The PDK used here is IHP SG13G2 with a modified .lib file: the timing, capacitance and power values were changed, while the .lef, .gds and wire RC files are unchanged. All results below are for the modified .lib, and differ from what the original PDK gives.

### config.mk
export PLATFORM = ihp-sg13g2
export DESIGN_NAME = riscv_run_ctrl
export DESIGN_NICKNAME = d
export VERILOG_FILES = /design/src/rtl/riscv_run_pkg.sv /design/src/rtl/riscv_hart_monitor.sv /design/src/rtl/riscv_run_ctrl.sv
export SDC_FILE = /design/constraint.sdc
export NUM_CORES = 1
export LEC_CHECK = 0
export BUFFER_PORTS_ARGS = -buffer_cell sg13g2_buf_1
export CAP_MARGIN = 20
export CORE_MARGIN = 20
export CORE_UTILIZATION = 50
export DETAILED_ROUTE_END_ITERATION = 12
export HOLD_SLACK_MARGIN = 0.15
export LIB_FILES = /design/modified/sg13g2_stdcell_typ_1p20V_25C.lib
export PLACE_DENSITY = 0.85
export SETUP_SLACK_MARGIN = 0.3
export SLEW_MARGIN = 0
export SYNTH_ARGS = -nofsm -noshare
export SYNTH_HDL_FRONTEND = slang
export SYNTH_SLANG_ARGS = --single-unit
### constraint.sdc
create_clock -name clk -period 1.4 [get_ports clk]
set_input_delay 0.14 -clock clk [delete_from_list [all_inputs] [get_ports clk]]
set_output_delay 0.14 -clock clk [all_outputs]
set_load 0.03 [all_outputs]
### src/rtl/riscv_run_pkg.sv
`default_nettype none
// ============================================================================
// Module : riscv_run_pkg
// Brief  : Shared state encoding and default parameters for the run controller
// Rev    : 1.0 - initial release
// ============================================================================
package riscv_run_pkg;

    typedef enum logic [1:0] {
        ST_HOLD    = 2'd0,
        ST_RUN     = 2'd1,
        ST_DONE    = 2'd2,
        ST_TIMEOUT = 2'd3
    } run_state_e;

    localparam int c_DEF_NUM_HARTS   = 1;
    localparam int c_DEF_PC_W        = 32;
    localparam int c_DEF_RST_CYCLES  = 2;
    localparam int c_DEF_MAX_CYCLES  = 52;
    localparam int c_DEF_STALL_LIMIT = 16;

endpackage
`default_nettype wire

### src/rtl/riscv_hart_monitor.sv
`default_nettype none
// ============================================================================
// Module : riscv_hart_monitor
// Brief  : Per-hart completion detector (explicit halt request or PC stall)
// Rev    : 1.0 - initial release
// ============================================================================
module riscv_hart_monitor
    import riscv_run_pkg::*;
#(
    parameter int PC_W        = c_DEF_PC_W,
    parameter int STALL_LIMIT = c_DEF_STALL_LIMIT
) (
    input  logic            clk,
    input  logic            rst,
    input  logic            i_clr,
    input  logic            i_en,
    input  logic [PC_W-1:0] i_pc,
    input  logic            i_instr_valid,
    input  logic            i_halt_req,
    output logic            o_halt_now,
    output logic            o_halted
);

    localparam int c_SW = $clog2(STALL_LIMIT + 1);

    logic [PC_W-1:0] r_last_pc;
    logic [c_SW-1:0] r_stall;
    logic            r_halted;

    logic w_active;
    logic w_advance;
    logic w_at_limit;
    logic w_halt_now;

    assign w_active   = i_en & ~r_halted;
    assign w_advance  = i_instr_valid & (i_pc != r_last_pc);
    assign w_at_limit = (r_stall == c_SW'(STALL_LIMIT));
    // The stall limit is judged on the registered count, so the hart is
    // flagged one cycle after the count reaches the limit.
    assign w_halt_now = w_active & (i_halt_req | w_at_limit);

    always_ff @(posedge clk or posedge rst) begin
        if (rst) begin
            r_last_pc <= '1;
            r_stall   <= '0;
            r_halted  <= 1'b0;
        end else if (i_clr) begin
            r_last_pc <= '1;
            r_stall   <= '0;
            r_halted  <= 1'b0;
        end else if (w_active) begin
            if (w_advance) begin
                r_last_pc <= i_pc;
                r_stall   <= '0;
            end else if (!w_at_limit) begin
                r_stall <= r_stall + 1'b1;
            end
            if (w_halt_now) begin
                r_halted <= 1'b1;
            end
        end
    end

    assign o_halt_now = w_halt_now;
    assign o_halted   = r_halted;

endmodule
`default_nettype wire

### src/rtl/riscv_run_ctrl.sv
`default_nettype none
// ============================================================================
// Module : riscv_run_ctrl
// Brief  : Core reset sequencing, run-cycle budget and DONE/TIMEOUT reporting
// Rev    : 1.0 - initial release
// ============================================================================
module riscv_run_ctrl
    import riscv_run_pkg::*;
#(
    parameter int NUM_HARTS   = c_DEF_NUM_HARTS,
    parameter int PC_W        = c_DEF_PC_W,
    parameter int RST_CYCLES  = c_DEF_RST_CYCLES,
    parameter int MAX_CYCLES  = c_DEF_MAX_CYCLES,
    parameter int STALL_LIMIT = c_DEF_STALL_LIMIT,
    parameter int CNT_W       = $clog2(MAX_CYCLES + 1)
) (
    input  logic                      clk,
    input  logic                      rst,
    input  logic                      restart_i,
    input  logic [NUM_HARTS*PC_W-1:0] pc_i,
    input  logic [NUM_HARTS-1:0]      instr_valid_i,
    input  logic [NUM_HARTS-1:0]      halt_req_i,
    output logic                      core_rst_o,
    output logic                      core_clk_en_o,
    output logic                      running_o,
    output logic                      done_o,
    output logic                      timeout_o,
    output logic [NUM_HARTS-1:0]      hart_halted_o,
    output logic [CNT_W-1:0]          cycle_cnt_o
);

    localparam int c_HW = (RST_CYCLES > 1) ? $clog2(RST_CYCLES) : 1;

    run_state_e       r_state;
    run_state_e       w_state_nxt;
    logic [c_HW-1:0]  r_hold_cnt;
    logic [CNT_W-1:0] r_cycle_cnt;
    logic             r_core_rst;
    logic             r_clk_en;
    logic             r_running;
    logic             r_done;
    logic             r_timeout;

    logic                 w_restart;
    logic                 w_run;
    logic                 w_hold_last;
    logic                 w_budget_end;
    logic                 w_all_halted;
    logic [NUM_HARTS-1:0] w_halt_now;
    logic [NUM_HARTS-1:0] w_halted;

    assign w_restart    = restart_i & (r_state != ST_HOLD);
    assign w_run        = (r_state == ST_RUN);
    assign w_hold_last  = (r_hold_cnt == c_HW'(RST_CYCLES - 1));
    assign w_budget_end = (r_cycle_cnt == CNT_W'(MAX_CYCLES - 1));
    // Harts halting this very cycle count as halted, so DONE beats TIMEOUT on a tie.
    assign w_all_halted = &(w_halted | w_halt_now);

    generate
        for (genvar h = 0; h < NUM_HARTS; h++) begin : g_hart
            riscv_hart_monitor #(
                .PC_W       (PC_W),
                .STALL_LIMIT(STALL_LIMIT)
            ) u_mon (
                .clk          (clk),
                .rst          (rst),
                .i_clr        (w_restart),
                .i_en         (w_run),
                .i_pc         (pc_i[h*PC_W +: PC_W]),
                .i_instr_valid(instr_valid_i[h]),
                .i_halt_req   (halt_req_i[h]),
                .o_halt_now   (w_halt_now[h]),
                .o_halted     (w_halted[h])
            );
        end
    endgenerate

    always_comb begin
        w_state_nxt = r_state;
        if (w_restart) begin
            w_state_nxt = ST_HOLD;
        end else begin
            case (r_state)
                ST_HOLD: begin
                    if (w_hold_last) w_state_nxt = ST_RUN;
                end
                ST_RUN: begin
                    if (w_all_halted)      w_state_nxt = ST_DONE;
                    else if (w_budget_end) w_state_nxt = ST_TIMEOUT;
                end
                default: w_state_nxt = r_state;
            endcase
        end
    end

    always_ff @(posedge clk or posedge rst) begin
        if (rst) begin
            r_state     <= ST_HOLD;
            r_hold_cnt  <= '0;
            r_cycle_cnt <= '0;
            r_core_rst  <= 1'b1;
            r_clk_en    <= 1'b1;
            r_running   <= 1'b0;
            r_done      <= 1'b0;
            r_timeout   <= 1'b0;
        end else begin
            r_state    <= w_state_nxt;
            r_core_rst <= (w_state_nxt == ST_HOLD);
            r_clk_en   <= (w_state_nxt == ST_HOLD) || (w_state_nxt == ST_RUN);
            r_running  <= (w_state_nxt == ST_RUN);
            r_done     <= (w_state_nxt == ST_DONE);
            r_timeout  <= (w_state_nxt == ST_TIMEOUT);
            if (w_restart) begin
                r_hold_cnt  <= '0;
                r_cycle_cnt <= '0;
            end else begin
                if (r_state == ST_HOLD) begin
                    r_hold_cnt <= w_hold_last ? '0 : r_hold_cnt + 1'b1;
                end
                // The count freezes on the edge that leaves RUN.
                if (w_run && (w_state_nxt == ST_RUN)) begin
                    r_cycle_cnt <= r_cycle_cnt + 1'b1;
                end
            end
        end
    end

    assign core_rst_o    = r_core_rst;
    assign core_clk_en_o = r_clk_en;
    assign running_o     = r_running;
    assign done_o        = r_done;
    assign timeout_o     = r_timeout;
    assign hart_halted_o = w_halted;
    assign cycle_cnt_o   = r_cycle_cnt;

endmodule
`default_nettype wire

### ihp-sg13g2_excerpts/config.mk
# Excerpt of ihp-sg13g2/config.mk
# The design's config.mk overrides what is set with ?=.
export DONT_USE_CELLS += \
sg13g2_lgcp_1 \
sg13g2_sighold \
sg13g2_slgcp_1 \
sg13g2_dfrbp_2
export MIN_ROUTING_LAYER    ?= Metal2
export MAX_ROUTING_LAYER    ?= Metal5
### ihp-sg13g2_excerpts/tech.lef
# Excerpt of ihp-sg13g2/lef/sg13g2_tech.lef
LAYER Metal2
  TYPE ROUTING ;
  DIRECTION VERTICAL ;
  PITCH 0.48 ;
  WIDTH 0.20 ;
END Metal2
LAYER Metal3
  TYPE ROUTING ;
  DIRECTION HORIZONTAL ;
  PITCH 0.42 ;
  WIDTH 0.20 ;
END Metal3
LAYER Metal4
  TYPE ROUTING ;
  DIRECTION VERTICAL ;
  PITCH 0.48 ;
  WIDTH 0.20 ;
END Metal4
LAYER Metal5
  TYPE ROUTING ;
  DIRECTION HORIZONTAL ;
  PITCH 0.42 ;
  WIDTH 0.20 ;
END Metal5
# Excerpt of ihp-sg13g2/lef/sg13g2_stdcell.lef
SITE CoreSite
  CLASS CORE ;
  SIZE 0.48 BY 3.78 ;
END CoreSite
### ihp-sg13g2_excerpts/setRC.tcl
# Excerpt of ihp-sg13g2/setRC.tcl
# Resistance in kohm and capacitance in pF, per um of wire. Final timing uses extracted values instead.
set_layer_rc -layer Metal2 -resistance 2.53519E-03 -capacitance 1.69121E-04
set_layer_rc -layer Metal3 -resistance 1.54329E-03 -capacitance 1.82832E-04
set_layer_rc -layer Metal4 -resistance 6.31424E-04 -capacitance 1.66454E-04
set_layer_rc -layer Metal5 -resistance 6.84051E-04 -capacitance 8.57431E-05
set_wire_rc -signal -resistance 2.07259E-03 -capacitance 1.73072E-04
set_wire_rc -clock -resistance 2.48603E-03 -capacitance 1.44812E-04
### ihp-sg13g2_excerpts/modified/cells.lib
/* modified .lib: these are not the original PDK's values */
/* Excerpt of the modified library that the flow read. Cells: for some kinds of gate, the type with
   the most instances after synthesis of run 1. Some cells of the worst setup path after layout of
   run 1 are included. Delay tables are given for some arcs of that path, cut to the rows and
   columns near its slews and loads. Where several tables fit an arc's edges, the slowest sets its
   delay; tables that set no delay on this path are left out. Further tables are examples, with
   their first few index points only. Everything else is left out. */
/* /design/modified/sg13g2_stdcell_typ_1p20V_25C.lib (modified) */
library (sg13g2_stdcell_typ_1p20V_25C) {
  delay_model : table_lookup;
  capacitive_load_unit (1,pf);
  leakage_power_unit : "1pW";
  time_unit : "1ns";
  voltage_unit : "1V";
  nom_voltage : 1.2;
  power_lut_template (POWER_7x7ds1) {
    variable_1 : input_transition_time;
    variable_2 : total_output_net_capacitance;
  }
  lu_table_template (TIMING_DELAY_7x7ds1) {
    variable_1 : input_net_transition;
    variable_2 : total_output_net_capacitance;
  }
  power_lut_template (passive_POWER_7x1ds1) {
    variable_1 : input_transition_time;
  }
  cell (sg13g2_a21o_1) {
    area : 12.7008;
    cell_leakage_power : 216.866;
    pin (X) {
      direction : "output";
      function : "((A1*A2)+B1)";
      max_capacitance : 0.3;
      timing () {
        related_pin : "A1";
        timing_sense : positive_unate;
        timing_type : combinational;
        cell_rise (TIMING_DELAY_7x7ds1) {
          index_1 ("0.0186, 0.0966, 0.174");
          index_2 ("0.001, 0.0234");
          values ( \
            "0.103384, 0.193869", \
            "0.149303, 0.239948", \
            "0.181846, 0.273928" \
          );
        }
      }
    }
    pin (A1) {
      direction : "input";
      capacitance : 0.002473;
    }
    pin (A2) {
      direction : "input";
      capacitance : 0.00255468;
    }
    pin (B1) {
      direction : "input";
      capacitance : 0.00239478;
    }
  }
  cell (sg13g2_and2_1) {
    area : 9.072;
    cell_leakage_power : 272.468;
    pin (X) {
      direction : "output";
      function : "(A*B)";
      max_capacitance : 0.3;
      timing () {
        related_pin : "A";
        timing_sense : positive_unate;
        timing_type : combinational;
        cell_rise (TIMING_DELAY_7x7ds1) {
          index_1 ("0.0186, 0.0966, 0.174");
          index_2 ("0.001, 0.0234");
          values ( \
            "0.0689494, 0.140485", \
            "0.102427, 0.174975", \
            "0.124395, 0.197803" \
          );
        }
      }
    }
    pin (A) {
      direction : "input";
      capacitance : 0.00211032;
    }
    pin (B) {
      direction : "input";
      capacitance : 0.00210498;
    }
  }
  cell (sg13g2_buf_1) {
    area : 7.2576;
    cell_leakage_power : 172.095;
    pin (X) {
      direction : "output";
      function : "A";
      max_capacitance : 0.3;
      timing () {
        related_pin : "A";
        timing_sense : positive_unate;
        timing_type : combinational;
        cell_rise (TIMING_DELAY_7x7ds1) {
          index_1 ("0.0966, 0.174");
          index_2 ("0.001, 0.0234");
          values ( \
            "0.0879528, 0.158182", \
            "0.110015, 0.181026" \
          );
        }
      }
    }
    pin (A) {
      direction : "input";
      capacitance : 0.00235393;
    }
  }
  cell (sg13g2_dfrbpq_1) {
    area : 48.9888;
    cell_leakage_power : 1092.5;
    pin (Q) {
      direction : "output";
      function : "IQ";
      max_capacitance : 0.3;
      timing () {
        related_pin : "CLK";
        timing_sense : non_unate;
        timing_type : rising_edge;
        cell_fall (TIMING_DELAY_7x7ds1) {
          index_1 ("0.0186, 0.0966");
          index_2 ("0.001, 0.0234");
          values ( \
            "0.249942, 0.338771", \
            "0.310868, 0.399902" \
          );
        }
      }
    }
    pin (CLK) {
      direction : "input";
      capacitance : 0.00213265;
      internal_power () {
        rise_power (passive_POWER_7x1ds1) {
          index_1 ("0.0186, 0.0966, 0.174");
          values ( \
            "0.0121515, 0.0117266, 0.0117556" \
          );
        }
      }
    }
    pin (D) {
      direction : "input";
      capacitance : 0.00109311;
    }
    pin (RESET_B) {
      direction : "input";
      capacitance : 0.00391673;
    }
    ff (IQ,IQN) {
      clear : "RESET_B'";
      clocked_on : "CLK";
      next_state : "D";
    }
  }
  cell (sg13g2_inv_1) {
    area : 5.4432;
    cell_leakage_power : 81.9042;
    pin (Y) {
      direction : "output";
      function : "!(A)";
      max_capacitance : 0.3;
      timing () {
        related_pin : "A";
        timing_sense : negative_unate;
        timing_type : combinational;
        cell_rise (TIMING_DELAY_7x7ds1) {
          index_1 ("0.0186, 0.0966");
          index_2 ("0.001, 0.0234");
          values ( \
            "0.0259115, 0.10697", \
            "0.0501901, 0.160498" \
          );
        }
      }
    }
    pin (A) {
      direction : "input";
      capacitance : 0.00272408;
    }
  }
  cell (sg13g2_mux2_1) {
    area : 18.144;
    cell_leakage_power : 344.875;
    pin (X) {
      direction : "output";
      function : "(!S*A0)+(S*A1)";
      max_capacitance : 0.3;
      timing () {
        related_pin : "A0";
        timing_sense : positive_unate;
        timing_type : combinational;
        cell_rise (TIMING_DELAY_7x7ds1) {
          index_1 ("0.0186, 0.0966");
          index_2 ("0.001, 0.0234, 0.039");
          values ( \
            "0.125975, 0.238582, 0.309363", \
            "0.182603, 0.295741, 0.366676" \
          );
        }
      }
    }
    pin (A0) {
      direction : "input";
      capacitance : 0.00275274;
    }
    pin (A1) {
      direction : "input";
      capacitance : 0.00285576;
    }
    pin (S) {
      direction : "input";
      capacitance : 0.00499981;
    }
  }
  cell (sg13g2_nand3_1) {
    area : 9.072;
    cell_leakage_power : 182.216;
    pin (Y) {
      direction : "output";
      function : "!(A*B*C)";
      max_capacitance : 0.3;
      timing () {
        related_pin : "C";
        timing_sense : negative_unate;
        timing_type : combinational;
        cell_fall (TIMING_DELAY_7x7ds1) {
          index_1 ("0.0186, 0.0966, 0.174");
          index_2 ("0.001, 0.0234");
          values ( \
            "0.0582941, 0.196363", \
            "0.0845508, 0.228238", \
            "0.101887, 0.255187" \
          );
        }
      }
    }
    pin (A) {
      direction : "input";
      capacitance : 0.00230382;
    }
    pin (B) {
      direction : "input";
      capacitance : 0.00240759;
    }
    pin (C) {
      direction : "input";
      capacitance : 0.00238334;
    }
  }
  cell (sg13g2_nor4_1) {
    area : 10.8864;
    cell_leakage_power : 155.628;
    pin (Y) {
      direction : "output";
      function : "!(A+B+C+D)";
      max_capacitance : 0.3;
    }
    pin (A) {
      direction : "input";
      capacitance : 0.0022998;
    }
    pin (B) {
      direction : "input";
      capacitance : 0.00231231;
    }
    pin (C) {
      direction : "input";
      capacitance : 0.00228869;
    }
    pin (D) {
      direction : "input";
      capacitance : 0.00218109;
    }
  }
  cell (sg13g2_nor4_2) {
    area : 21.7728;
    pin (Y) {
      direction : "output";
      function : "!(A+B+C+D)";
      max_capacitance : 0.6;
      timing () {
        related_pin : "A";
        timing_sense : negative_unate;
        timing_type : combinational;
        cell_rise (TIMING_DELAY_7x7ds1) {
          index_1 ("0.0186, 0.0966, 0.174");
          index_2 ("0.001, 0.0468");
          values ( \
            "0.112316, 0.389975", \
            "0.138027, 0.416241", \
            "0.154847, 0.435971" \
          );
        }
      }
    }
    pin (A) {
      direction : "input";
      capacitance : 0.00443434;
    }
    pin (B) {
      direction : "input";
      capacitance : 0.00440221;
    }
    pin (C) {
      direction : "input";
      capacitance : 0.00436749;
    }
    pin (D) {
      direction : "input";
      capacitance : 0.00426116;
    }
  }
  cell (sg13g2_o21ai_1) {
    area : 9.072;
    cell_leakage_power : 236.817;
    pin (Y) {
      direction : "output";
      function : "!((A1+A2)*B1)";
      max_capacitance : 0.3;
      timing () {
        related_pin : "A1";
        timing_sense : negative_unate;
        timing_type : combinational;
        cell_rise (TIMING_DELAY_7x7ds1) {
          index_1 ("0.0186, 0.0966, 0.174");
          index_2 ("0.001, 0.0234");
          values ( \
            "0.0715204, 0.239281", \
            "0.102023, 0.273954", \
            "0.121856, 0.303629" \
          );
        }
      }
      timing () {
        related_pin : "B1";
        timing_sense : negative_unate;
        timing_type : combinational;
        when : "(!A1 * A2)";
        cell_rise (TIMING_DELAY_7x7ds1) {
          index_1 ("0.0186, 0.0966, 0.174");
          index_2 ("0.001, 0.0234, 0.039");
          values ( \
            "0.0280461, 0.111133, 0.167082", \
            "0.0534914, 0.157564, 0.214729", \
            "0.0668882, 0.196292, 0.258139" \
          );
        }
      }
      internal_power () {
        related_pin : "B1";
        rise_power (POWER_7x7ds1) {
          index_1 ("0.0186, 0.0966, 0.174");
          index_2 ("0.001, 0.0234");
          values ( \
            "0.00201958, 0.00263202", \
            "0.00183669, 0.00235055", \
            "0.00201351, 0.00217805" \
          );
        }
      }
    }
    pin (A1) {
      direction : "input";
      capacitance : 0.0030344;
    }
    pin (A2) {
      direction : "input";
      capacitance : 0.00300654;
    }
    pin (B1) {
      direction : "input";
      capacitance : 0.00288867;
    }
  }
  cell (sg13g2_or2_1) {
    area : 9.072;
    cell_leakage_power : 112.597;
    pin (X) {
      direction : "output";
      function : "(A+B)";
      max_capacitance : 0.3;
      timing () {
        related_pin : "A";
        timing_sense : positive_unate;
        timing_type : combinational;
        cell_rise (TIMING_DELAY_7x7ds1) {
          index_1 ("0.0186, 0.0966");
          index_2 ("0.001, 0.0234, 0.039");
          values ( \
            "0.060876, 0.132128, 0.179036", \
            "0.101013, 0.17283, 0.219795" \
          );
        }
      }
    }
    pin (A) {
      direction : "input";
      capacitance : 0.0017775;
    }
    pin (B) {
      direction : "input";
      capacitance : 0.00165393;
    }
  }
  cell (sg13g2_xnor2_1) {
    area : 14.5152;
    cell_leakage_power : 225.93;
    pin (Y) {
      direction : "output";
      function : "!(A^B)";
      max_capacitance : 0.3;
      timing () {
        related_pin : "B";
        timing_sense : positive_unate;
        timing_type : combinational;
        when : "A";
        cell_fall (TIMING_DELAY_7x7ds1) {
          index_1 ("0.0186, 0.0966, 0.174");
          index_2 ("0.001, 0.0234");
          values ( \
            "0.0999965, 0.226834", \
            "0.144502, 0.274693", \
            "0.1734, 0.3052" \
          );
        }
      }
      internal_power () {
        related_pin : "B";
        rise_power (POWER_7x7ds1) {
          index_1 ("0.0186, 0.0966, 0.174");
          index_2 ("0.001, 0.0234");
          values ( \
            "0.00954559, 0.00950592", \
            "0.00914096, 0.00933014", \
            "0.00914766, 0.00934687" \
          );
        }
      }
    }
    pin (A) {
      direction : "input";
      capacitance : 0.00494718;
    }
    pin (B) {
      direction : "input";
      capacitance : 0.00447771;
    }
  }
}
# results with the modified .lib
---- Use of the excerpt's cells after synthesis of run 1 ----
instances and area
  library cell      count  area (µm²)
  dfrbpq_1          52     2547.4
  o21ai_1           45     408.2
  nand3_1           38     344.7
  xnor2_1           32     464.5
  nor4_1            13     141.5
  inv_1             11     59.9
  mux2_1            6      108.9
  or2_1             4      36.3
  buf_1             4      29.0
  and2_1            3      27.2
  nor4_2            2      43.5
  a21o_1            2      25.4
  other types (16)  48     500.8
  total             260    4737.4

---- Cell delays on the worst setup path of the routed design of run 1 ----
Loads are pin plus wire capacitance. Wire resistance can move a delay away from a plain table lookup.
launch
  path kind ............................... reg-to-reg
  launch clock arrival .................... 0.2536 ns
arc by arc
  library cell  arc     transitions  input wire delay (ns)  input slew (ns)  load (pF)  arc delay (ns)
  dfrbpq_1      CLK->Q  rise->fall   0.0000                 0.0550           0.0091     0.3103
  xnor2_1       B->Y    fall->fall   0.0001                 0.0592           0.0067     0.1559
  nor4_2        A->Y    fall->rise   0.0001                 0.0828           0.0129     0.2057
  buf_1         A->X    rise->rise   0.0002                 0.1684           0.0040     0.1181
  nand4_1       A->Y    rise->fall   0.0000                 0.0340           0.0037     0.0858
  o21ai_1       A1->Y   fall->rise   0.0000                 0.0962           0.0093     0.1658
  buf_1         A->X    rise->rise   0.0000                 0.1392           0.0151     0.1445
  buf_2         A->X    rise->rise   0.0001                 0.0758           0.0253     0.1281
  nand3_1       C->Y    rise->fall   0.0007                 0.0660           0.0117     0.1417
  o21ai_1       B1->Y   fall->rise   0.0002                 0.1249           0.0076     0.0919
at the end point
  arrival time ............................ 1.8031 ns
  data required time ...................... 1.4184 ns
  slack ................................... -0.3848 ns

# results with the modified .lib
==> results of run 1 <==
==> layer usage <==
metal / vias to the layer above / GRT usage (%)
Metal2: 1170 / 22.2
Metal1: 1307 / -
Metal3: 138 / 10.4
Metal4: 3 / 0.640
Metal5: - / 0
==> power by group <==
| group | internal (W) | total (W) | switching, W |
|---|---|---|---|
| registers | 0.00298 | 0.00318 | 0.000195 |
| logic | 0.000914 | 0.00172 | 0.000803 |
| clock network | 0.000409 | 0.000702 | 0.000293 |
| total | 0.00430 | 0.00560 | 0.00129 |
==> per-stage QoR <==
stage	hold slack, ps	setup TNS [ps]	instance area [um^2]
2_1_floorplan	247	-263	4830
3_3_place_gp	343	-4800	5650
3_5_place_dp	359	-7700	5650
4_1_cts	151	-8080	6520
5_1_grt	173	-13710	6650
6_report	179	-10990	6650
==> logic make-up (layout without fill, tap and decap cells) <==
logic type             Yosys count  in the layout  synth area share (%)
AND/OR/NAND/NOR                 96             96                  19.4
flip-flops                      52             52                  53.8
AO/OA/AOI/OAI                   50             50                  9.84
XOR/XNOR                        34             34                  10.4
buffers and inverters           22            193                  4.25
multiplexers                     6              6                  2.30
==> worst max-delay path: stages, from the launching register on <==
cell	delay, ps
sg13g2_dfrbpq_1	310
sg13g2_xnor2_1	160
sg13g2_nor4_2	210
sg13g2_buf_1	120
sg13g2_nand4_1	90
sg13g2_o21ai_1	170
sg13g2_buf_1	140
sg13g2_buf_2	130
sg13g2_nand3_1	140
sg13g2_o21ai_1	90
==> final cells by class <==
type	instances	share of cell area (%)
Clock buffer	16	2.73
Inverter	11	0.928
Sequential cell	52	38.6
Timing Repair Buffer	166	25.3
Multi-Input combinational cell	186	32.4
==> worst min path at each step <==
stage | end | slack, ps | cells after the start
2_1_floorplan | g_hart[0].u_mon.r_last_pc[0] | 250 | 1
3_3_place_gp | g_hart[0].u_mon.r_last_pc[29] | 340 | 2
3_5_place_dp | g_hart[0].u_mon.r_last_pc[29] | 360 | 2
4_1_cts | g_hart[0].u_mon.r_last_pc[11] | 150 | 3
5_1_grt | g_hart[0].u_mon.r_last_pc[22] | 170 | 3
6_report | g_hart[0].u_mon.r_last_pc[22] | 180 | 3
==> cell usage after synthesis, drive strengths merged <==
master,n,area share [%]
and4,2,0.61
buf,11,3.0
a21o,2,0.54
nand2b,2,0.38
a21oi,3,0.69
and2,3,0.57
inv,11,1.3
nor2b,1,0.19
xor2,2,0.61
o21ai,45,8.6
mux2,6,2.3
nor3,5,0.96
nor2,10,1.5
nand4,6,1.4
or2,4,0.77
and3,1,0.27
nor4,15,3.9
xnor2,32,9.8
nand3,38,7.3
or3,1,0.27
nand2,8,1.3
dfrbpq,52,54
==> cells in the final DEF (no fill, tap or decap) <==
master,instances
sg13g2_mux2_1,6
sg13g2_dlygate4sd3_1,29
sg13g2_inv_1,10
sg13g2_dfrbpq_1,40
sg13g2_nand2_2,2
sg13g2_and2_2,1
sg13g2_nor2_2,1
sg13g2_nor2b_1,1
sg13g2_and3_1,1
sg13g2_or2_1,4
sg13g2_and2_1,2
sg13g2_nand2b_1,2
sg13g2_o21ai_1,45
sg13g2_buf_2,15
sg13g2_buf_1,117
sg13g2_nor4_1,1
sg13g2_buf_4,10
sg13g2_and4_1,2
sg13g2_nor2_1,9
sg13g2_inv_2,1
sg13g2_nand2_1,6
sg13g2_xor2_1,2
sg13g2_a21o_1,2
sg13g2_a21oi_2,2
sg13g2_nand3_1,38
sg13g2_buf_8,11
sg13g2_xnor2_1,32
sg13g2_or3_1,1
sg13g2_nor3_1,2
sg13g2_nand4_1,6
sg13g2_nor3_2,3
sg13g2_nor4_2,14
sg13g2_dfrbpq_2,12
sg13g2_a21oi_1,1
==> registers in the layout (all words and copies together), names as in the netlist, 2 cells and up <==
signal,flops
g_hart.u_mon.r_last_pc,32
cycle_cnt_o,6
g_hart.u_mon.r_stall,5
r_state,2
==> repair_timing <==
action	4_1_cts	5_1_grt
pin swaps	27	18
setup buffers	14	4
resized for setup	23	12
endpoints found under the setup margin	51	52
endpoints found under the hold margin	27	2
hold buffers	27	2
==> reports/summary.txt, run 1 <==
WORST SETUP PATH
--------------------------------------------------------------------------------
Reg-to-reg setup timing slack                                            -380 ps
Path type of the worst setup path                                   register to register
Worst setup path startpoint                                         g_hart[0].u_mon.r_last_pc[4]
CP endpoint                                                         g_hart[0].u_mon.r_last_pc[15]
Launch instance of the worst register-to-register path              g_hart[0].u_mon.r_last_pc[4]
Worst Reg-to-Reg Cells                                                         9
Crit path max fanout                                                           6
Kind of start point of the critical path                                register
Data required time of the worst path                                     1420 ps
Type of element capturing the critical path                             register
Capture point of the worst reg-to-reg path                          g_hart[0].u_mon.r_last_pc[15]
Critical path arrival                                                    1800 ps

FLOORPLAN
--------------------------------------------------------------------------------
Horizontal die dimension                                                  137 um
Taps Inserted                                                                  0
Floorplan die area                                                   0.0189 mm^2
Starting density of the core                                               51.7%
Num ports                                                                     49
Height of the die                                                         137 um
Core Rows                                                                     25
Core area                                                           0.00916 mm^2

CLOCKING
--------------------------------------------------------------------------------
CTS Root Buffer Type                                                sg13g2_buf_4
Insertion delay to the later sink of the worst-skew pair                  250 ps
Clk slew on worst S/H paths                                                50 ps
Buffers from clock root to sink, at most                                       2
CTS H-tree lvls                                                                3
Total clock sinks                                                             52
Cts bufs inserted                                                              9
TritonCTS clock tree                                                        done

DRT
--------------------------------------------------------------------------------
Post-route antenna net violation count                                         0
First-pass DRT Iterations                                                      4
Vias post-DR                                                                2618
DR iter-0 viols                                                              263
Final Routed Wirelength                                                  11.2 mm
Wire per inst                                                            26.0 um
Average via count per standard cell                                         6.07
DRC violations left                                                            0
Metal2 layer wirelength in the final routing                             6.27 mm
Routed wire length on Metal4                                              870 um
Metal3 wire length                                                       4.05 mm
Top routing layer in use                                                  Metal5

FINAL LAYOUT
--------------------------------------------------------------------------------
Core Util, Final                                                           72.6%
Total Nets Final                                                             463
Area used by multi-input combinational logic                        0.00216 mm^2
Antenna fix cells                                                              0
Proportion of layout cells with a drive suffix above 1                     16.7%
Number of fill cells                                                         406
Sequential cell area                                                0.00257 mm^2
Number of standard cells in the final layout excluding fillers               431
Area growth from synthesis to final layout                                 40.4%

LOGIC SYNTHESIS
--------------------------------------------------------------------------------
Post-Syn Area per Cell                                                 18.2 um^2
Sequential area share after synthesis                                      53.8%
Post-Synthesis Net Count                                                     297
Library cells used by synthesis                                               28
Post-synthesis instance area                                        0.00474 mm^2
Synth Instances                                                              260
Number of synthesized register bits                                           52
Synth warn                                                                     1

PWR
--------------------------------------------------------------------------------
P per Cell Area                                                      841 mW/mm^2
Leak pwr                                                                  280 nW
Power, Total                                                           0.00560 W
Peak ir drop on the vdd network                                          7050 uV

STA
--------------------------------------------------------------------------------
Setup repair after global routing missed its margin                         true
Setup Skew                                                               12.0 ps
Max-fanout violation count                                                     0
Final WS setup                                                           -385 ps
Worst-case headroom to the max-slew limit                                  90.5%
Ratio of final minimum period to clock period                               127%
Setup-violating endpoint count in the final report                            37
Upper clock frequency limit                                              560 MHz
Pins over their slew limit                                                     0
Final hold viol count                                                          0
Tmin final                                                               1780 ps
Worst Max-Slew Pin Slew                                                   238 ps

STATUS
--------------------------------------------------------------------------------
Violations in the final reports                                     setup timing
Run status                                                          finished with violations

GRT
--------------------------------------------------------------------------------
Remaining Overflow, GRT                                                        0
Largest net degree at the start of global routing                              9
Total track usage                                                          7.89%
Number of antenna violations at the first check in global routing              0
Wire length of the first global-routing pass                             16.9 mm
Vias in the first global route                                              2553

PLACEMENT
--------------------------------------------------------------------------------
Placed Cells                                                                 368
Dpl hpwl                                                                 7.52 mm
Final weighted congestion in routability-driven placement                  0.512
Port buffer count                                                             48
Placement-stage worst setup slack                                        -313 ps

MIN PATH
--------------------------------------------------------------------------------
Startpoint of the most critical hold path                               pc_i[22]
Hold Path Class                                                     primary input to register

FLOW RUN
--------------------------------------------------------------------------------
Max-cap violations                                                             0

No activity file was read; power rests on OpenSTA's default activity.
==> run 2: changes to the inputs <==
--- a/config.mk
+++ b/config.mk
@@ -5,6 +5,7 @@
 export SDC_FILE = /design/constraint.sdc
 export NUM_CORES = 1
 export LEC_CHECK = 0
+export ABC_AREA = 1
 export BUFFER_PORTS_ARGS = -buffer_cell sg13g2_buf_1
 export CAP_MARGIN = 20
 export CORE_MARGIN = 20
@@ -12,7 +13,7 @@
 export DETAILED_ROUTE_END_ITERATION = 12
 export HOLD_SLACK_MARGIN = 0.15
 export LIB_FILES = /design/modified/sg13g2_stdcell_typ_1p20V_25C.lib
-export PLACE_DENSITY = 0.85
+export PLACE_DENSITY = 0.82
 export SETUP_SLACK_MARGIN = 0.3
 export SLEW_MARGIN = 0
 export SYNTH_ARGS = -nofsm -noshare
# results with the modified .lib
==> run 2 against run 1 <==
  * Sequential power up 4%
  * Clock power up 1%
  * The run still ends with setup timing unresolved
  * Worst setup slack better by 230 ps
  * Flip-flop and latch count unchanged
  * Final cell count up 53%
==> reports/summary.txt, run 2 <==
STATUS
-------------------------------------------------------------------------------------
Run status                                                               finished with violations
Violations in the final reports                                          setup timing

LOGIC SYNTHESIS
-------------------------------------------------------------------------------------
Area contributors post-synth                                             sg13g2_dfrbpq_1, sg13g2_nand2_1, sg13g2_nor2_1
Post-Synthesis Net Count                                                          546
Sequential area share after synthesis                                           40.8%
Most frequent cells after synthesis                                      sg13g2_nand2_1, sg13g2_nor2_1, sg13g2_inv_1
Most used standard cell by instance count after synthesis                sg13g2_nand2_1
Synth warn                                                                          1
Post-synthesis instance area                                             0.00624 mm^2
Most instantiated flip-flop cell in the synthesis netlist                sg13g2_dfrbpq_1
Synth Instances                                                                   509
Post-Syn Area per Cell                                                      12.3 um^2
Share of the synthesized area in the top cell type                              40.8%
Most area-hungry cell type in the Yosys netlist                          sg13g2_dfrbpq_1
Number of synthesized register bits                                                52
Library cells used by synthesis                                                    24

DRT
-------------------------------------------------------------------------------------
Post-route antenna net violation count                                              0
DR iter-0 viols                                                                   245
DRC violations left                                                                 0
Wire per inst                                                                 20.8 um
Average via count per standard cell                                              5.35
Routed wire length on Metal4                                                   853 um
Metal3 wire length                                                            5.08 mm
Final Routed Wirelength                                                       13.7 mm
Vias post-DR                                                                     3525
Metal2 layer wirelength in the final routing                                  7.77 mm
First-pass DRT Iterations                                                           4

PWR
-------------------------------------------------------------------------------------
Peak ir drop on the vdd network                                              13200 uV
Leak pwr                                                                       390 nW
P per Cell Area                                                           865 mW/mm^2

STA
-------------------------------------------------------------------------------------
WHS                                                                            164 ps
Worst-case headroom to the max-slew limit                                       92.0%
Setup-violating endpoint count in the final report                                 37
Tmin final                                                                    1550 ps
Setup Skew                                                                    12.9 ps
Setup total negative slack                                                   -3830 ps
Final hold viol count                                                               0
Final WS setup                                                                -152 ps
Setup repair after global routing missed its margin                              true
Ratio of final minimum period to clock period                                    111%
Upper clock frequency limit                                                   644 MHz
Pins over their slew limit                                                          0
Worst Max-Slew Pin Slew                                                        201 ps
Max-fanout violation count                                                          0

WORST SETUP PATH
-------------------------------------------------------------------------------------
Kind of start point of the critical path                                     register
Crit path max fanout                                                                8
Type of element capturing the critical path                                  register
Path type of the worst setup path                                        register to register
Critical path arrival                                                         1590 ps
Data required time of the worst path                                          1440 ps

FLOORPLAN
-------------------------------------------------------------------------------------
Floorplan die area                                                        0.0230 mm^2
Horizontal die dimension                                                       152 um
Core area                                                                 0.0118 mm^2
Taps Inserted                                                                       0
Num ports                                                                          49
Core Rows                                                                          28
Starting density of the core                                                    53.0%
Height of the die                                                              152 um

CLOCKING
-------------------------------------------------------------------------------------
TritonCTS clock tree                                                             done
Total clock sinks                                                                  52
Cts bufs inserted                                                                   9
CTS Root Buffer Type                                                     sg13g2_buf_4
Buffers from clock root to sink, at most                                            2
CTS H-tree lvls                                                                     3
Insertion delay to the later sink of the worst-skew pair                       250 ps
Clk slew on worst S/H paths                                                     50 ps

GRT
-------------------------------------------------------------------------------------
Largest net degree at the start of global routing                                   9
Number of antenna violations at the first check in global routing                   0
Total track usage                                                               7.75%
Wire length of the first global-routing pass                                  20.9 mm
Remaining Overflow, GRT                                                             0
Vias in the first global route                                                   3401

FINAL LAYOUT
-------------------------------------------------------------------------------------
Flip-flop count of the largest register after layout                               32
Most frequent standard cell in the layout excluding fill and tap cells   sg13g2_nand2_1
Core Util, Final                                                                67.4%
Total Nets Final                                                                  691
Sequential cell area                                                     0.00259 mm^2
Antenna fix cells                                                                   0
Top library cells by usage in the layout, fill and taps aside            sg13g2_nand2_1, sg13g2_buf_1, sg13g2_inv_1
Number of fill cells                                                              607
Proportion of layout cells with a drive suffix above 1                          19.4%
Area growth from synthesis to final layout                                      27.2%
Area used by multi-input combinational logic                             0.00320 mm^2
Register with the highest flop count                                     g_hart.u_mon.r_last_pc

PLACEMENT
-------------------------------------------------------------------------------------
Dpl hpwl                                                                      9.70 mm
Port buffer count                                                                  48
Final weighted congestion in routability-driven placement                       0.493

MIN PATH
-------------------------------------------------------------------------------------
Hold Path Class                                                          primary input to register

FLOW RUN
-------------------------------------------------------------------------------------
Max-cap violations                                                                  0

==> run 2: cell count changes in the layout (fill, tap and decap cells not counted), moves of 22 or more <==
cell | before | now
sg13g2_inv_1 | 10 | 60
sg13g2_nand2_1 | 6 | 137
sg13g2_nand2_2 | 2 | 41
sg13g2_nand2b_1 | 2 | 26
sg13g2_nor2_1 | 9 | 59
sg13g2_nor2_2 | 1 | 23
sg13g2_xnor2_1 | 32 | 6
==> run 2: routing by layer <==
layer / part of all wire, % / global-route usage (%) / vias up
Metal3: 37 / 10.5 / 134
Metal5: 0 / 0 / -
Metal2: 57 / 21.8 / 1516
Metal4: 6.2 / 0.197 / 0
Metal1: - / - / 1875
==> run 2: kinds of logic (layout without fill, tap and decap cells) <==
| family | after synthesis | in the layout | share of synthesized area [%] |
|---|---|---|---|
| flip-flops | 52 | 52 | 40.8 |
| buffers and inverters | 85 | 235 | 11.2 |
| AND/OR/NAND/NOR | 327 | 327 | 40.8 |
| XOR/XNOR | 7 | 7 | 1.63 |
| AO/OA/AOI/OAI | 38 | 38 | 5.55 |
==> run 2: critical path: stages (launching register included) <==
cell and delay [ps]:
sg13g2_dfrbpq_2 320, sg13g2_nand2_1 60, sg13g2_inv_1 60, sg13g2_nor2_1 90, sg13g2_nand2_2 70, sg13g2_nor2_2 70
sg13g2_nand2_2 60, sg13g2_nor2_2 50, sg13g2_nand2_1 50, sg13g2_nand2_1 40, sg13g2_nand2_2 50, sg13g2_nand2_2 90
sg13g2_buf_8 130, sg13g2_buf_1 90, sg13g2_nand2_2 50, sg13g2_o21ai_1 50
==> run 2: what timing repair did <==
action,CTS,global route
hold buffers,10,4
pin swaps,5,7
endpoints found under the setup margin,49,50
setup buffers,11,9
endpoints found under the hold margin,10,4
gates resized for setup,57,36
==> run 2: through the flow <==
| step | setup slack, ps | cells | total power, W | area [um^2] |
|---|---|---|---|---|
| 2_1_floorplan | 58.7 | 509 | 0.00499 | 6380 |
| 3_5_place_dp | -135 | 609 | 0.00535 | 6930 |
| 6_report | -152 | 659 | 0.00687 | 7940 |
| 5_1_grt | -257 | 659 | 0.00723 | 7940 |
| 3_3_place_gp | -60.5 | 609 | 0.00524 | 6930 |
| 4_1_cts | -88.3 | 646 | 0.00660 | 7680 |
==> run 2: cell type report <==
| cell class | instances | area share, % |
|---|---|---|
| clock buffers | 16 | 2.28 |
| flip-flops and latches | 52 | 32.7 |
| repair buffers | 152 | 20.0 |
| inverters | 67 | 4.75 |
| multi-input cells | 372 | 40.3 |
==> run 2: final timing paths <==
path | startpoint | end | slack [ps] | cells after the start
min in group asynchronous | rst | g_hart[0].u_mon.r_last_pc[3] | 270 | 2
setup / recovery | g_hart[0].u_mon.r_last_pc[19] | g_hart[0].u_mon.r_last_pc[16] | -150 | 15
hold reg to reg | g_hart[0].u_mon.r_last_pc[2] | g_hart[0].u_mon.r_last_pc[2] | 450 | 2
max in group asynchronous | rst | g_hart[0].u_mon.o_halted | 690 | 4
hold / removal | pc_i[10] | g_hart[0].u_mon.r_last_pc[10] | 160 | 3
setup reg to reg | g_hart[0].u_mon.r_last_pc[19] | g_hart[0].u_mon.r_last_pc[16] | -150 | 15
==> run 2: where the power goes <==
part	total, W	internal, W	switching (W)
Clock	0.000712	0.000409	0.000303
Combinational	0.00286	0.00155	0.00131
Sequential	0.00330	0.00308	0.000220
Total	0.00687	0.00504	0.00183
